## src/rtl/mem_stage_pkg.sv

```systemverilog
// Shared definitions for the memory stage: op encodings, widths and FSM states.
package mem_stage_pkg;

  localparam int OpLen      = 4;
  localparam int RegAddrLen = 5;
  localparam int CntLen     = 2;
  localparam logic [31:0] ZERO_WORD = 32'h0;

  typedef enum logic [OpLen-1:0] {
    OP_NOP = 4'h0, OP_ADD = 4'h1, OP_SUB = 4'h2,
    OP_LB  = 4'h8, OP_LH  = 4'h9, OP_LW  = 4'hA, OP_LBU = 4'hB, OP_LHU = 4'hC,
    OP_SB  = 4'hD, OP_SH  = 4'hE, OP_SW  = 4'hF
  } op_e;

  typedef enum logic [1:0] {IDLE = 2'd0, XFER = 2'd1, DONE = 2'd2} state_e;

  function automatic logic is_load(logic [OpLen-1:0] op);
    return op inside {OP_LB, OP_LH, OP_LW, OP_LBU, OP_LHU};
  endfunction

  function automatic logic is_store(logic [OpLen-1:0] op);
    return op inside {OP_SB, OP_SH, OP_SW};
  endfunction

  // Index of the final byte of the access (n-1).
  function automatic logic [CntLen-1:0] last_byte(logic [OpLen-1:0] op);
    case (op)
      OP_LB, OP_LBU, OP_SB: return 2'd0;
      OP_LH, OP_LHU, OP_SH: return 2'd1;
      default:              return 2'd3;
    endcase
  endfunction

endpackage

```

## src/rtl/mem_stage_if.sv

```systemverilog
// EX->MEM instruction, byte-wide memory port and writeback bundle.
// MEM_FWD_EN adds the forwarding pair fwd_addr/fwd_data.
interface mem_stage_if import mem_stage_pkg::*; #(
  parameter int ADDR_W = 32,
  parameter int DATA_W = 32,
  parameter int BYTE_W = 8
);
  logic [OpLen-1:0]      op_i;
  logic [ADDR_W-1:0]     mem_addr_i;
  logic [DATA_W-1:0]     rd_data_i;
  logic [RegAddrLen-1:0] rd_addr_i;
  logic                  in_valid;
  logic                  mem_req;
  logic                  mem_wr;
  logic [ADDR_W-1:0]     mem_a;
  logic [BYTE_W-1:0]     mem_dout;
  logic                  mem_ack;
  logic [BYTE_W-1:0]     mem_din;
  logic                  wb_valid;
  logic [DATA_W-1:0]     wb_data;
  logic [RegAddrLen-1:0] wb_addr;
  logic                  mem_stall;
`ifdef MEM_FWD_EN
  logic [RegAddrLen-1:0] fwd_addr;
  logic [DATA_W-1:0]     fwd_data;
`endif

  modport slave (
    input  op_i, mem_addr_i, rd_data_i, rd_addr_i, in_valid, mem_ack, mem_din,
    output mem_req, mem_wr, mem_a, mem_dout, wb_valid, wb_data, wb_addr, mem_stall
`ifdef MEM_FWD_EN
    , output fwd_addr, fwd_data
`endif
  );

  modport master (
    output op_i, mem_addr_i, rd_data_i, rd_addr_i, in_valid, mem_ack, mem_din,
    input  mem_req, mem_wr, mem_a, mem_dout, wb_valid, wb_data, wb_addr, mem_stall
`ifdef MEM_FWD_EN
    , input fwd_addr, fwd_data
`endif
  );
endinterface

```

## src/rtl/mem_stage_load_ext.sv

```systemverilog
// Sign/zero extension of an assembled load word according to the load op.
module load_ext import mem_stage_pkg::*; #(
  parameter int DATA_W = 32
) (
  input  logic [OpLen-1:0]  op,
  input  logic [DATA_W-1:0] raw,
  output logic [DATA_W-1:0] ext
);
  always_comb begin
    ext = raw;
    case (op)
      OP_LB:   ext = {{(DATA_W-8){raw[7]}},   raw[7:0]};
      OP_LBU:  ext = {{(DATA_W-8){1'b0}},     raw[7:0]};
      OP_LH:   ext = {{(DATA_W-16){raw[15]}}, raw[15:0]};
      OP_LHU:  ext = {{(DATA_W-16){1'b0}},    raw[15:0]};
      default: ext = raw;
    endcase
  end
endmodule

```

## src/rtl/mem_stage.sv

```systemverilog
// Memory stage: ALU results pass through in one cycle, loads/stores are split
// into little-endian byte transfers. Optional forwarding port under MEM_FWD_EN.
module mem_stage import mem_stage_pkg::*; #(
  parameter int ADDR_W = 32,
  parameter int DATA_W = 32,
  parameter int BYTE_W = 8
) (
  input logic        clk,
  input logic        rst,
  input logic        rdy,
  mem_stage_if.slave bus
);
  state_e                state_q, state_d;
  logic [CntLen-1:0]     cnt_q, cnt_d, last_q, last_d, nxt;
  logic [OpLen-1:0]      op_q, op_d;
  logic [ADDR_W-1:0]     base_q, base_d;
  logic [DATA_W-1:0]     buf_q, buf_d;
  logic [RegAddrLen-1:0] rd_q, rd_d;
  logic                  mem_req_q, mem_req_d, mem_wr_q, mem_wr_d;
  logic [ADDR_W-1:0]     mem_a_q, mem_a_d;
  logic [BYTE_W-1:0]     mem_dout_q, mem_dout_d;
  logic                  wb_valid_q, wb_valid_d, mem_stall_q, mem_stall_d;
  logic [DATA_W-1:0]     wb_data_q, wb_data_d;
  logic [RegAddrLen-1:0] wb_addr_q, wb_addr_d;
  logic [DATA_W-1:0]     word_now, ext_word;
  logic                  take_mem;

  assign take_mem = (state_q == IDLE) && bus.in_valid &&
                    (is_load(bus.op_i) || is_store(bus.op_i));
  assign nxt = cnt_q + 1'b1;

  // Load word with the byte arriving this cycle already merged in.
  always_comb begin
    word_now = buf_q;
    word_now[cnt_q*BYTE_W +: BYTE_W] = bus.mem_din;
  end

  load_ext #(.DATA_W(DATA_W)) u_ext (.op(op_q), .raw(word_now), .ext(ext_word));

  always_comb begin
    state_d = state_q; cnt_d = cnt_q; last_d = last_q; op_d = op_q;
    base_d = base_q; buf_d = buf_q; rd_d = rd_q;
    mem_req_d = mem_req_q; mem_wr_d = mem_wr_q; mem_a_d = mem_a_q; mem_dout_d = mem_dout_q;
    wb_valid_d = wb_valid_q; wb_data_d = wb_data_q; wb_addr_d = wb_addr_q;
    mem_stall_d = mem_stall_q;
    if (rdy) begin
      case (state_q)
        IDLE: begin
          wb_valid_d = 1'b0;
          if (take_mem) begin
            state_d = XFER; cnt_d = '0; last_d = last_byte(bus.op_i); op_d = bus.op_i;
            base_d = bus.mem_addr_i; rd_d = bus.rd_addr_i;
            buf_d = is_store(bus.op_i) ? bus.rd_data_i : '0;
            mem_req_d = 1'b1; mem_wr_d = is_store(bus.op_i); mem_a_d = bus.mem_addr_i;
            mem_dout_d = bus.rd_data_i[BYTE_W-1:0]; mem_stall_d = 1'b1;
          end else if (bus.in_valid) begin
            wb_valid_d = 1'b1; wb_data_d = bus.rd_data_i; wb_addr_d = bus.rd_addr_i;
          end
        end
        XFER: if (bus.mem_ack) begin
          if (is_load(op_q)) buf_d = word_now;
          if (cnt_q == last_q) begin
            state_d = DONE; mem_req_d = 1'b0; mem_wr_d = 1'b0; mem_stall_d = 1'b0;
            wb_valid_d = 1'b1;
            wb_data_d = is_load(op_q) ? ext_word : DATA_W'(ZERO_WORD);
            wb_addr_d = is_load(op_q) ? rd_q : '0;
          end else begin
            cnt_d = nxt;
            mem_a_d = base_q + ADDR_W'(nxt);
            mem_dout_d = buf_q[nxt*BYTE_W +: BYTE_W];
          end
        end
        DONE: begin
          wb_valid_d = 1'b0; state_d = IDLE;
        end
        default: state_d = IDLE;
      endcase
    end
  end

  always_ff @(posedge clk or posedge rst) begin
    if (rst) begin
      state_q <= IDLE; cnt_q <= '0; last_q <= '0; op_q <= '0;
      base_q <= '0; buf_q <= '0; rd_q <= '0;
      mem_req_q <= 1'b0; mem_wr_q <= 1'b0; mem_a_q <= '0; mem_dout_q <= '0;
      wb_valid_q <= 1'b0; wb_data_q <= '0; wb_addr_q <= '0; mem_stall_q <= 1'b0;
    end else begin
      state_q <= state_d; cnt_q <= cnt_d; last_q <= last_d; op_q <= op_d;
      base_q <= base_d; buf_q <= buf_d; rd_q <= rd_d;
      mem_req_q <= mem_req_d; mem_wr_q <= mem_wr_d; mem_a_q <= mem_a_d; mem_dout_q <= mem_dout_d;
      wb_valid_q <= wb_valid_d; wb_data_q <= wb_data_d; wb_addr_q <= wb_addr_d;
      mem_stall_q <= mem_stall_d;
    end
  end

  assign bus.mem_req   = mem_req_q;
  assign bus.mem_wr    = mem_wr_q;
  assign bus.mem_a     = mem_a_q;
  assign bus.mem_dout  = mem_dout_q;
  assign bus.wb_valid  = wb_valid_q;
  assign bus.wb_data   = wb_data_q;
  assign bus.wb_addr   = wb_addr_q;
  assign bus.mem_stall = mem_stall_q | take_mem;

`ifdef MEM_FWD_EN
  assign bus.fwd_addr = wb_valid_q ? wb_addr_q : '0;
  assign bus.fwd_data = wb_valid_q ? wb_data_q : '0;
`endif

endmodule

```

## src/flat_wrapper.sv

```systemverilog
// flat-port wrapper written by rule: the top's interface ports become plain ports
module mem_stage_flat import mem_stage_pkg::*;
#(
  parameter int ADDR_W = 32,
  parameter int DATA_W = 32,
  parameter int BYTE_W = 8
)
  (clk, rst, rdy, bus_op_i, bus_mem_addr_i, bus_rd_data_i, bus_rd_addr_i, bus_in_valid, bus_mem_ack, bus_mem_din, bus_mem_req, bus_mem_wr, bus_mem_a, bus_mem_dout, bus_wb_valid, bus_wb_data, bus_wb_addr, bus_mem_stall);
  mem_stage_if #(.ADDR_W(ADDR_W), .DATA_W(DATA_W), .BYTE_W(BYTE_W)) bus_i ();
  input logic clk;
  input logic rst;
  input logic rdy;
  input wire logic [$bits(bus_i.op_i)-1:0] bus_op_i;
  input wire logic [$bits(bus_i.mem_addr_i)-1:0] bus_mem_addr_i;
  input wire logic [$bits(bus_i.rd_data_i)-1:0] bus_rd_data_i;
  input wire logic [$bits(bus_i.rd_addr_i)-1:0] bus_rd_addr_i;
  input wire logic [$bits(bus_i.in_valid)-1:0] bus_in_valid;
  input wire logic [$bits(bus_i.mem_ack)-1:0] bus_mem_ack;
  input wire logic [$bits(bus_i.mem_din)-1:0] bus_mem_din;
  output wire logic [$bits(bus_i.mem_req)-1:0] bus_mem_req;
  output wire logic [$bits(bus_i.mem_wr)-1:0] bus_mem_wr;
  output wire logic [$bits(bus_i.mem_a)-1:0] bus_mem_a;
  output wire logic [$bits(bus_i.mem_dout)-1:0] bus_mem_dout;
  output wire logic [$bits(bus_i.wb_valid)-1:0] bus_wb_valid;
  output wire logic [$bits(bus_i.wb_data)-1:0] bus_wb_data;
  output wire logic [$bits(bus_i.wb_addr)-1:0] bus_wb_addr;
  output wire logic [$bits(bus_i.mem_stall)-1:0] bus_mem_stall;
  assign bus_i.op_i = bus_op_i;
  assign bus_i.mem_addr_i = bus_mem_addr_i;
  assign bus_i.rd_data_i = bus_rd_data_i;
  assign bus_i.rd_addr_i = bus_rd_addr_i;
  assign bus_i.in_valid = bus_in_valid;
  assign bus_i.mem_ack = bus_mem_ack;
  assign bus_i.mem_din = bus_mem_din;
  assign bus_mem_req = bus_i.mem_req;
  assign bus_mem_wr = bus_i.mem_wr;
  assign bus_mem_a = bus_i.mem_a;
  assign bus_mem_dout = bus_i.mem_dout;
  assign bus_wb_valid = bus_i.wb_valid;
  assign bus_wb_data = bus_i.wb_data;
  assign bus_wb_addr = bus_i.wb_addr;
  assign bus_mem_stall = bus_i.mem_stall;
  mem_stage #(.ADDR_W(ADDR_W), .DATA_W(DATA_W), .BYTE_W(BYTE_W)) u_core (.clk(clk), .rst(rst), .rdy(rdy), .bus(bus_i));
endmodule
```

## config.mk

```make
export PLATFORM = ihp-sg13g2
export DESIGN_NAME = mem_stage_flat
export DESIGN_NICKNAME = d
export VERILOG_FILES = /design/src/rtl/mem_stage_pkg.sv /design/src/rtl/mem_stage_if.sv /design/src/rtl/mem_stage_load_ext.sv /design/src/rtl/mem_stage.sv /design/src/flat_wrapper.sv
export SDC_FILE = /design/constraint.sdc
export NUM_CORES = 1
export LEC_CHECK = 0
export ABC_AREA = 1
export BUFFER_PORTS_ARGS = -buffer_cell sg13g2_buf_2
export CAP_MARGIN = 5
export CELL_PAD_IN_SITES_DETAIL_PLACEMENT = 0
export CELL_PAD_IN_SITES_GLOBAL_PLACEMENT = 1
export CORE_MARGIN = 22
export CORE_UTILIZATION = 40
export CTS_CLUSTER_SIZE = 6
export DETAILED_ROUTE_END_ITERATION = 8
export PLACE_DENSITY = 0.88
export SYNTH_ARGS = -nofsm -noshare
export SYNTH_HDL_FRONTEND = slang
export SYNTH_SLANG_ARGS = --single-unit
```

## constraint.sdc

```tcl
create_clock -name clk -period 3.35 [get_ports clk]
set_input_delay 0.335 -clock clk [delete_from_list [all_inputs] [get_ports clk]]
set_output_delay 0.335 -clock clk [all_outputs]
set_load 0.03 [all_outputs]
```

Word level (Yosys, flattened, before mapping)
Cells that the tools add are included.
W data, S select, Z words.

storage, ports and cells
  bits of input ports = 86
  output and inout bits = 81
  bits in registers = 159
  word-level logic and storage cells = 109

operators by class
  bitwise gates (word level) = 1
  add/sub/neg operators = 3
  eq/ne operators = 23
  muxes and demuxes = 47
  reduce and logical (&&, ||, !) cells = 18
  shift operators = 3

operators by type and width
  cell                       number
  $mux W32                   12
  $pmux W32 S2               3
  $pmux W32 S4               1
  $eq A4 B4 Y1 const B       13
  $neg A5 Y34                1
  $shift A8 B34 Y32 const A  1
  $shiftx A8 B34 Y32         1
  $add A32 B2 Y32            1
  $bwmux W32                 1
  $shiftx A32 B6 Y8          1
  $mux W5                    5
  $mux W8                    3
  $pmux W8 S2                1
  $reduce_and A5 Y1          3
  $mux W2                    6
  $pmux W2 S2                3
  $pmux W5 S2                1
  $reduce_bool A5 Y1         2
  $mux W1                    8
  $ne A2 B2 Y1 const B       4
  $reduce_and A4 Y1          2
  $ne A2 B1 Y1 const B       3
  $reduce_and A6 Y1          1
  $reduce_bool A3 Y1         2
  other kinds (13)           16

Logic depth before layout (Yosys ltp)
Gate-level depths: netlist of run 1.

  depth in word-level cells = 8
  mapped depth = 17
  mapped depth without buffers = 16

Modules after synthesis
From an unflattened synthesis of run 1, not the netlist that was laid out.

unflattened totals
  cell total of the unflattened synthesis = 1023
  area total of the unflattened synthesis = 15273.1 µm²

by module, submodules not included
  module     area an instance (µm²)  sequential area each (µm²)  cells an instance  times used
  mem_stage  14648.9                 7789.2                      945                1
  load_ext   624.2                   0.0                         78                 1

Least setup slack after synthesis of run 1
OpenSTA, ideal clock, no wires.

  kind = register to register
  start point = register u_core.cnt_q[0]
  end point = register u_core.mem_a_q[29], in the netlist u_core.bus.mem_a[29]
  period minus slack after synthesis = 2.052 ns
  setup slack = 1.298 ns
  buffers on the path = 1
  library setup time = 0.119 ns
  stages on the path, launching flop included = 17
  arrival = 1.934 ns
  cells stage by stage = dfrbpq_1 buf_16 xnor2_1 nor2_1 a21oi_2 nor3_2 nand4_1 nor3_2 nand4_1 nor2_2 nand3_1 nor3_2 nand2_1 nand2_1 nand3_1 nand2_1 nand2_2

on the way
  longest elaborated chain between the ends = 5
  elaborated cells between the ends (all ways) = 8
  classes of those cells = add/sub (2); eq/ne (2); mux (3); reduce/logical (1)

RTL lines
  what                    RTL line         text
  start, declared         mem_stage.sv:14  logic [CntLen-1:0] cnt_q, cnt_d, last_q, last_d, nxt;
  start signal, assigned  mem_stage.sv:88  state_q <= state_d; cnt_q <= cnt_d; last_q <= last_d; op_q <= op_d;
  $add A2 B1 Y2           mem_stage.sv:30  assign nxt = cnt_q + 1'b1;
  $add A32 B2 Y32         mem_stage.sv:69  mem_a_d = base_q + ADDR_W'(nxt);
  $mux W32                mem_stage.sv:62  if (cnt_q == last_q) begin
  $mux W32                mem_stage.sv:60  XFER: if (bus.mem_ack) begin
  $pmux W32 S2            mem_stage.sv:47  case (state_q)
  end signal, assigned    mem_stage.sv:90  mem_req_q <= mem_req_d; mem_wr_q <= mem_wr_d; mem_a_q <= mem_a_d; mem_dout_q <= mem_dout_d;
  end, declared           mem_stage.sv:20  logic [ADDR_W-1:0] mem_a_q, mem_a_d;

Several ways; a longest one is shown, not always the timed one. The select of a mux whose other input is x is not followed.
A chain may end at the register's enable or synchronous reset.

Worst setup path after layout of run 1
  start point = register u_core.cnt_q[0]
  end point = register u_core.mem_a_q[31], in the netlist u_core.bus.mem_a[31]

Same word-level chain as after synthesis.

==> results.md, run 1 <==
* Routed WL at around 36 mm
* Clk sinks at around 160
* YS warnings at 1
* Final Hold Violating Endpoints at 0
* Final setup viols at 0
* Initial antenna violation count at 0
* Die H at 240 um
* Vias in the first global route at between 7000 and 8000
* Worst Skew at 0.0110 ns
* Vias per inst at roughly 6.1
* RD Place Congestion at 0.559
* Clock tree buffer depth at 3
* Setup Total Neg Slack at 0 ns
* Yosys reg bits at 159
* CP cell instances: xnor2_1, nor2_1, a21oi_2, nor3_2, nand4_1, nor3_2, nand4_1, nor2_2, nand3_1, nor3_2, nand2_2, nand2_1, nand3_1, nand2_1, nand2_2
* Most frequent cell after synthesis: dfrbpq_1
* Slew @ Worst Pin at between 0.5 and 0.6 ns
* WS Path Type: register to register
* Share of cells above drive strength 1 at approximately 18%
* Row count at a little over 50
* Post-synthesis sequential area ratio at 50.8%
* Leak Pwr at ~1300 nW
* Tap cell count at 0
* Filler cells at ~2200
* CP max stage cell: dfrbpq_1
* Rel. slew slack at between 70% and 80%
* Post-synth cell types at 26
* Fin util at between 40 and 50%
* Total track usage at under 10%
* Area delta synth->final at 21.2%
* Hold Path End: u_core.base_q[30]$_DFFE_PP0P_
* Clock latency on the worst-skew pair at between 0.3 and 0.4 ns
* Top Ports at 167
* Critical Path Fanout Max at 8
* Wire length per cell at between 20 and 30 um
* Tcrit/Tclk final at 75.3%
* Max rail drop VDD at 51.2 mV
* Synth Flop Type: dfrbpq_1
* Max H-tree Level at 5
* Placeable Area at ~38000 um2
* Pre-antenna DRT Iters at 5
* CTS resizes at 0
* Hold crit path type: input port to register
* HP Start: bus_mem_addr_i[30]
* Iteration-0 DRC Markers at 455
* Vias at just under 8000
* Cell taking the most area after synthesis: dfrbpq_1
* CTS Buf Count at 49
* FF+latch area at 7790 um2
* Critical path's largest stage delay at approximately 0.27 ns
* WHS Path Cells at 3
* Largest cells by area after synthesis: dfrbpq_1 51%, o21ai_1 7.1%, a21oi_1 6.9%
* Synth top area share at roughly half
* Outcome: finished with violations
* Die area at 57500 um2
* Syn Nets at 1113
* Netlist area before placement at about 15000 um2
* Most frequent CP cell: nor3_2
* CTS root buf: buf_8
* Dpl hpwl at between 20 and 30 mm
* MaxCap Viol Count at 0
* Footprint of the multi-input gates at between 6000 and 7000 um2
* Worst endpoint required time at 3.61 ns
* Mean area per synthesized cell at 14.9 um2
* Pins over their slew limit at 0
* Global-route wire length before repair at between 50 and 60 mm
* Failing checks: max-fanout violations
* Reg-to-Reg End: u_core.bus.mem_a[31]$_DFFE_PP0P_
* Pwr Density at just under 500 nW/um2
* Reg2reg setup slack at around 0.83 ns
* Maximum number of pins on one net before global-route repair at 17
* WP data arrival at roughly 2.8 ns
* Setup crit start kind: register
* RSZ-0062 raised after global routing: false
* Max-fanout violation count at 1
* Detail Route Antenna Nets at 0
* IO Port Bufs at ~170
* Final Critical Period at roughly 2.5 ns
* Clock transition at path regs at ~0.030 ns
* FMAX at approximately 400 MHz
* DRC Markers at 0
* DIE WIDTH at approximately 240 um
* Grt ovf at 0
* Initial Util at 40.7%
* Mapped Cells at roughly 1000
* CP endpoint kind: register
* CTS tree: built
* Nets at roughly 1400
* Setup bufs post-CTS at 0
* R2R cell count at 15
* RR Startpoint: u_core.cnt_q[0]$_DFFE_PP0P_
* Hold buffer count at cts at 0
* Antenna diodes at 0
* Synth top cells by count: 159 x dfrbpq_1, 121 x inv_1, 120 x o21ai_1
[kinds of logic after synthesis]
group	Yosys count	share of synthesized area, %
AOI/OAI and AO/OA	323	20.3
xor gates and xnor gates	14	1.32
buffers and inverters	187	7.83
DFF	159	50.8
muxes	28	3.31
and+or+nand+nor	316	16.5
[flip-flops by register name, summed over array words and instances (netlist names), 2 cells and up]
signal and count:
u_core.bus.mem_dout 8, u_core.bus.wb_addr 5, u_core.cnt_q 2, u_core.base_q 32, u_core.rd_q 5, u_core.bus.mem_a 32, u_core.bus.wb_data 32, u_core.state_q 2
u_core.op_q 4, u_core.last_q 2, u_core.buf_q 32
[routing by layer]
metal	part of all wire [%]	global-route usage [%]	routed length, um	vias to the layer above
Metal3	45	13.3	16300	169
Metal4	2.8	0	1030	0
Metal2	52	20.8	18800	3554
Metal5	0	0	0	-
Metal1	-	-	-	4090
[where the power goes]
group	internal, W	switching (W)
Clock	0.00142	0.000640
Combinational	0.00100	0.00180
Sequential	0.00381	0.000382
Total	0.00623	0.00282
[through the flow]
stage	std cells	setup slack, ns	total power (W)	hold WS [ns]	instance area (um2)
final	1284	0.827	0.00905	0.135	18600
after global routing	1284	0.541	0.00955	0.104	18600
after CTS	1284	0.841	0.00910	0.115	18600
after detailed placement	1234	0.850	0.00702	0.282	17100
after global placement	1234	0.988	0.00697	0.278	17100
after floorplan	1027	0.101	0.00608	0.276	15300
[critical path, delay by kind of cell (launching register included)]
kind / cells / cell delay (ns)
AOI/OAI and AO/OA: 1 / 0.06
xor gates and xnor gates: 1 / 0.15
DFF: 1 / 0.27
and+or+nand+nor: 13 / 1.92
[area by class of cell]
| cell class | instances | area share, % |
|---|---|---|
| Clock buffer | 49 | 8.09 |
| Clock inverter | 1 | 0.0293 |
| Inverter | 121 | 3.54 |
| Multi-Input combinational cell | 681 | 34.2 |
| Sequential cell | 159 | 41.9 |
| Timing Repair Buffer | 273 | 12.3 |
[worst max path at each step]
stage                                      from                          endpoint  slack, ns  cells after the start
global route        u_core.cnt_q[0]$_DFFE_PP0P_  u_core.bus.mem_a[29]$_DFFE_PP0P_       0.54                     15
global placement    u_core.cnt_q[0]$_DFFE_PP0P_  u_core.bus.mem_a[29]$_DFFE_PP0P_       0.99                     15
floorplan                                   rst      u_core.base_q[0]$_DFFE_PP0P_       0.10                      1
CTS                 u_core.cnt_q[0]$_DFFE_PP0P_  u_core.bus.mem_a[31]$_DFFE_PP0P_       0.84                     15
finish              u_core.cnt_q[0]$_DFFE_PP0P_  u_core.bus.mem_a[31]$_DFFE_PP0P_       0.83                     15
detailed placement  u_core.cnt_q[0]$_DFFE_PP0P_  u_core.bus.mem_a[31]$_DFFE_PP0P_       0.85                     15
[cell usage in the layout (no fill, tap or decap)]
cell type,Yosys,routed
nand2b_1,2,2
nand2_2,3,3
buf_2,1,167
nor2_2,1,1
nor2_1,95,95
xnor2_1,14,14
o21ai_1,120,120
buf_16,1,16
buf_1,62,106
nand2_1,116,116
nor2b_1,44,44
nor4_1,1,1
buf_8,1,33
nand4_1,4,4
nor3_2,4,4
dfrbpq_1,159,159
a21o_1,11,11
a22oi_1,75,75
nor3_1,18,18
nand3b_1,1,1
a21oi_1,116,116
nand3_1,27,27
mux2_1,28,28
inv_1,121,122
a21oi_2,1,1
(Power assumes the default switching activity.)
==> run 2: changes to the inputs <==
==> constraint.sdc (replaced) <==
create_clock -name clk -period 2.3 [get_ports clk]
set_input_delay 0.23 -clock clk [delete_from_list [all_inputs] [get_ports clk]]
set_output_delay 0.23 -clock clk [all_outputs]
set_load 0.03 [all_outputs]
==> run 2 against run 1 <==
The flow still finishes with violations (max-fanout violations). Sequential share of layout area down 1.2 points. Routed wire length up 2.1%. Sequential cell count unchanged. Clock-buffer cell count unchanged. Hold slack worse by 0.10 ns. Highest routed layer unchanged.
==> results.md, run 2 (same netlist as run 1, synthesis figures left out) <==
* Iteration-0 DRC Markers at between 400 and 500
* Clock tree buffer depth at 3
* Rel. slew slack at between 80% and 90%
* Final Hold Violating Endpoints at 0
* Total track usage at under 10%
* Metal3 wire len at 16.4 mm
* Filler cells at approximately 2200
* Hold crit path type: input port to register
* Share of cells above drive strength 1 at between 10% and 20%
* Die H at between 200 and 250 um
* Initial Util at between 40% and 50%
* WP data arrival at ~2.3 ns
* Die area at 57500 um2
* Nets at approximately 1400
* DIE WIDTH at around 240 um
* Footprint of the multi-input gates at between 6000 and 7000 um2
* Reg-to-Reg End: u_core.bus.mem_a[18]$_DFFE_PP0P_
* FF+latch area at roughly 7800 um2
* Worst Skew at roughly 0.020 ns
* Placeable Area at between 30000 and 40000 um2
* Vias in the first global route at between 8000 and 9000
* Row count at roughly 50
* Leak Pwr at 1270 nW
* Pins over their slew limit at 0
* Critical path's largest stage delay at around 0.20 ns
* Routed WL at ~37 mm
* Grt ovf at 0
* CTS Buf Count at 49
* Most common cell after layout, fill and taps aside: buf_2
* Slew @ Worst Pin at 0.419 ns
* Tcrit/Tclk final at just over 90%
* Final Critical Period at between 2 and 2.5 ns
* CP max stage cell: nand4_1
* Worst endpoint required time at between 2 and 3 ns
* Pre-antenna DRT Iters at 4
* Fin util at ~51%
* Antenna diodes at 0
* CP endpoint: u_core.bus.mem_a[18]$_DFFE_PP0P_
* Max-fanout violation count at 1
* CTS tree: built
* Initial antenna violation count at 0
* Top Ports at roughly 170
* Total power at 0.0133 W
* CTS root buf: buf_8
* RR Startpoint: u_core.cnt_q[0]$_DFFE_PP0P_
* Global-route wire length before repair at 55.4 mm
* Maximum number of pins on one net before global-route repair at 17
* WS Path Type: register to register
* Pwr Density at 695 nW/um2
* Worst Setup SP: u_core.cnt_q[0]$_DFFE_PP0P_
* Area delta synth->final at 24.6%
* DRC Markers at 0
* Vias at just under 8000
* MaxCap Viol Count at 0
* Outcome: finished with violations
* Critical Path Fanout Max at 5
* RD Place Congestion at ~0.55
* DRT Metal2 WL at 19.4 mm
* Clock latency on the worst-skew pair at ~0.38 ns
* Setup crit start kind: register
* Max H-tree Level at 5
* Detail Route Antenna Nets at 0
* Max rail drop VDD at roughly 7.5 mV
* Final setup viols at 0
* FMAX at a little under 500 MHz
* Most frequent CP cell: nor3_2
* WL Metal4 at about 1000 um
* Wire length per cell at roughly 28 um
* CP cell instances: xnor2_1, nand2_2, a21oi_2, nor3_2, nand4_1, nor3_2, nand4_1, buf_2, nor2_2, buf_2, nand2_2, nor3_2, buf_1, nor2_1, a22oi_1, o21ai_1
* IO Port Bufs at between 150 and 200
* Vias per inst at between 5 and 6
* CP endpoint kind: register
* Tap cell count at 0
* Clk sinks at approximately 160
* RSZ-0062 raised after global routing: true
* Failing checks: max-fanout violations
* Most frequent cells in the layout: 179 x buf_2, 159 x dfrbpq_1, 121 x inv_1, 120 x o21ai_1, 119 x buf_1
* Clock transition at path regs at ~0.030 ns
* Dpl hpwl at approximately 29 mm
* Reg2reg setup slack at 0.22 ns
* R2R cell count at 16
## run 2: cell types whose count changed in the layout (fill, tap and decap cells not counted)
| cell | before | now |
|---|---|---|
| inv_2 | 0 | 1 |
| nor2_1 | 95 | 94 |
| nor2_2 | 1 | 2 |
| nor3_1 | 18 | 16 |
| buf_1 | 106 | 119 |
| dlygate4sd3_1 | 0 | 12 |
| buf_4 | 0 | 2 |
| inv_1 | 122 | 121 |
| nand2_1 | 116 | 114 |
| nor3_2 | 4 | 6 |
| buf_2 | 167 | 179 |
| nand2_2 | 3 | 5 |
| buf_8 | 33 | 36 |
## run 2: area by class of cell
type                    instances  area share, %
clock inverters                 1         0.0285
inverters                     121           3.45
clock buffers                  49           7.87
multi-input cells             681           33.4
repair buffers                315           14.6
flip-flops and latches        159           40.7
## run 2: where the power goes
part / switching, W / internal [W]
registers: 0.000541 / 0.00555
logic: 0.00268 / 0.00151
clock network: 0.000940 / 0.00206
## run 2: how the worst min path moves through the flow
stage / end / cells past startpoint / from
after floorplan: u_core.last_q[0]$_DFFE_PP0P_ / 2 / u_core.last_q[0]$_DFFE_PP0P_
after global placement: u_core.bus.wb_data[8]$_DFFE_PP0P_ / 2 / u_core.bus.wb_data[8]$_DFFE_PP0P_
after detailed placement: u_core.bus.wb_data[9]$_DFFE_PP0P_ / 2 / u_core.bus.wb_data[9]$_DFFE_PP0P_
after CTS: u_core.base_q[7]$_DFFE_PP0P_ / 3 / bus_mem_addr_i[7]
after global routing: u_core.rd_q[2]$_DFFE_PP0P_ / 2 / bus_rd_addr_i[2]
final: u_core.base_q[29]$_DFFE_PP0P_ / 3 / bus_mem_addr_i[29]
## run 2: what timing repair did
| action | CTS | global route |
|---|---|---|
| setup buffers | 0 | 11 |
| resized for setup | 0 | 7 |
| hold buffers | 0 | 12 |
| endpoints found under the setup margin | 0 | 13 |
| endpoints found under the hold margin | 0 | 12 |
## run 2: per-stage QoR
step | setup WS [ns] | area, um2 | setup TNS, ns | hold slack [ns] | cells
after floorplan | 0.248 | 15300 | 0 | 0.276 | 1027
after global placement | 0.232 | 17300 | 0 | 0.277 | 1253
after detailed placement | 0.145 | 17300 | 0 | 0.281 | 1253
after CTS | 0.0987 | 18800 | 0 | 0.00727 | 1303
after global routing | -0.0300 | 19100 | -0.0570 | 0.000181 | 1326
final | 0.218 | 19100 | 0 | 0.0307 | 1326
## run 2: worst max-delay path: cells and delay by family, from the launching register on
kind / cells / cell delay (ns)
compound gates: 3 / 0.24
buf+inv: 3 / 0.33
flops: 1 / 0.19
xor+xnor: 1 / 0.15
simple gates: 9 / 1.04
## run 2: layer usage
metal / track usage, % / share of wire, %
Metal4: 0.129 / 2.7
Metal2: 20.6 / 53
Metal5: 0 / 0
Metal3: 13.6 / 45
==> run 3: changes to the inputs <==
--- a/config.mk
+++ b/config.mk
@@ -10,11 +10,11 @@
 export CAP_MARGIN = 5
 export CELL_PAD_IN_SITES_DETAIL_PLACEMENT = 0
 export CELL_PAD_IN_SITES_GLOBAL_PLACEMENT = 1
-export CORE_MARGIN = 22
+export CORE_MARGIN = 24
 export CORE_UTILIZATION = 40
 export CTS_CLUSTER_SIZE = 6
 export DETAILED_ROUTE_END_ITERATION = 8
-export PLACE_DENSITY = 0.88
+export PLACE_DENSITY = 0.85
 export SYNTH_ARGS = -nofsm -noshare
 export SYNTH_HDL_FRONTEND = slang
 export SYNTH_SLANG_ARGS = --single-unit
==> run 3 against run 2 <==
The flow still finishes with violations (max-fanout violations). Non-clock buffer count shrank 8. Sequential power about the same. Die area rose by 3.4%. Critical path type unchanged. Critical endpoint is now u_core.bus.mem_a[31]$_DFFE_PP0P_. Highest routed layer unchanged.
==> results.md, run 3 (same netlist as run 1, synthesis figures left out) <==
* Outcome: finished with violations
* Failing checks: max-fanout violations
* Top Ports at 167
* Clk sinks at between 150 and 200
* Max H-tree Level at 5
* HP Start: bus_mem_addr_i[31]
* Pins over their slew limit at 0
* Inst Count DP at around 1200
* Vias per inst at 6.03
* Fin cells at about 1300
* Final setup viols at 0
* Count of buffer and inverter cells on the critical path at 1
* Critical path's largest stage delay at about 0.2 ns
* Tap cell count at 0
* FMAX at 460 MHz
* Detail Route Antenna Nets at 0
* CP endpoint kind: register
* Critical Path Fanout Max at 5
* Wire length per cell at approximately 28 um
* Vias at between 7000 and 8000
* Row count at 51
* Maximum number of pins on one net before global-route repair at 17
* CP cell instances: xnor2_1, nor2_2, a21oi_2, nor3_2, nand4_1, nor3_2, nand4_1, nor2_2, nand3_1, nor3_2, buf_2, nand2_2, nand2_2, nand3_1, nand2_1, nand2_2
* Die H at 244 um
* RSZ-0062 raised after global routing: true
* Routed WL at approximately 37 mm
* MaxCap Viol Count at 0
* Worst Setup SP: u_core.cnt_q[0]$_DFFE_PP0P_
* Worst Skew at 0.00812 ns
* WS Path Type: register to register
* Fin util at about 50%
* Pwr Density at between 600 and 700 nW/um2
* Share of cells above drive strength 1 at 18.5%
* Area delta synth->final at 23.5%
* Initial Util at between 40% and 50%
* Placeable Area at between 30000 and 40000 um2
* Dpl hpwl at ~30 mm
* CTS tree: built
* Clock latency on the worst-skew pair at roughly 0.38 ns
* Antenna diodes at 0
* CTS root buf: buf_8
* WP data arrival at between 2 and 2.5 ns
* RR Startpoint: u_core.cnt_q[0]$_DFFE_PP0P_
* Max-fanout violation count at 1
* Max rail drop VDD at 12.8 mV
* Grt ovf at 0
* Vias in the first global route at approximately 8000
* Rel. slew slack at between 80% and 90%
* Initial antenna violation count at 0
* RD Place Congestion at 0.518
* Leak Pwr at roughly 1300 nW
* Hold crit path type: input port to register
* Die area at 59500 um2
* Crit path max-delay family: simple AND/OR/NAND/NOR gates
* Global-route wire length before repair at 55.6 mm
* Total track usage at between 8 and 9%
* IO Port Bufs at ~170
* Setup crit start kind: register
* Worst endpoint required time at 2.56 ns
* Iteration-0 DRC Markers at approximately 420
* DIE WIDTH at between 200 and 250 um
* Most common cell after layout, fill and taps aside: buf_2
* Tcrit/Tclk final at about 95%
* CP max stage cell: dfrbpq_2
* Most frequent cells in the layout: 175 x buf_2, 158 x dfrbpq_1, 125 x buf_1, 121 x inv_1, 120 x o21ai_1
* Clock tree buffer depth at 3
* Pre-antenna DRT Iters at 5
* Final Critical Period at between 2 and 2.5 ns
* DRC Markers at 0
* CTS Buf Count at 49
* Final Hold Violating Endpoints at 0
* Slew @ Worst Pin at 0.484 ns
* Clock transition at path regs at 0.03 ns
* Nets at 1405
run 3: cell count changes in the layout (fill, tap and decap cells not counted):
| cell | change |
|---|---|
| nor3_2 | -1 |
| buf_1 | +6 |
| dfrbpq_2 | +1 |
| dlygate4sd3_1 | -8 |
| nand2_1 | -2 |
| nor3_1 | +1 |
| nand2_2 | +2 |
| buf_4 | +1 |
| buf_8 | -3 |
| buf_2 | -4 |
| dfrbpq_1 | -1 |
run 3: timing repair:
item,in CTS,in global routing
gates resized for setup,0,7
hold buffers,0,4
endpoints found under the hold margin,0,4
setup buffers,0,15
endpoints found under the setup margin,0,9
run 3: path summary, 6_finish.rpt:
check,to,slack [ns],cells past startpoint
hold reg to reg,u_core.bus.wb_data[10]$_DFFE_PP0P_,0.28,2
setup / recovery,u_core.bus.mem_a[31]$_DFFE_PP0P_,0.12,16
hold / removal,u_core.base_q[31]$_DFFE_PP0P_,0.03,3
setup reg to reg,u_core.bus.mem_a[31]$_DFFE_PP0P_,0.12,16
max in group asynchronous,u_core.bus.wb_data[11]$_DFFE_PP0P_,1.43,5
min in group asynchronous,u_core.bus.mem_a[16]$_DFFE_PP0P_,0.15,2
run 3: layout make-up:
type / count / area (um2)
timing repair buffer: 307 / 2600
clock inverter: 1 / 5.44
fill: 2254 / 18800
sequential: 159 / 7790
multi-input combinational: 681 / 6380
clock buffer: 49 / 1500
inverter: 121 / 660
run 3: metal layers:
layer   vias up  track usage [%]  wire [um]
Metal1     4159                -          -
Metal2     3633             20.1      19400
Metal3      154             13.3      16900
Metal4        0                0        849
Metal5        -                0          0
run 3: power breakdown:
part	internal [W]	switching [W]
registers	0.00555	0.000549
logic	0.00150	0.00266
clock network	0.00206	0.000937
run 3: worst register-to-register path, stage by stage, from the launching register on:
cell and delay, ns:
dfrbpq_2 0.20, xnor2_1 0.15, nor2_2 0.10, a21oi_2 0.06
nor3_2 0.15, nand4_1 0.19, nor3_2 0.15, nand4_1 0.20
nor2_2 0.14, nand3_1 0.18, nor3_2 0.17, buf_2 0.14
nand2_2 0.06, nand2_2 0.03, nand3_1 0.06, nand2_1 0.05
nand2_2 0.04
run 3: stage by stage:
step	hold slack [ns]	TNS, ns	cell area [um2]	total power [W]	setup WS (ns)
2_1_floorplan	0.276	0	15300	0.00883	0.248
3_3_place_gp	0.278	0	17200	0.0102	0.146
3_5_place_dp	0.281	0	17200	0.0103	0.0480
4_1_cts	0.00424	0	18700	0.0133	0.0476
5_1_grt	0.00290	-0.457	18900	0.0140	-0.105
6_report	0.0257	0	18900	0.0133	0.125
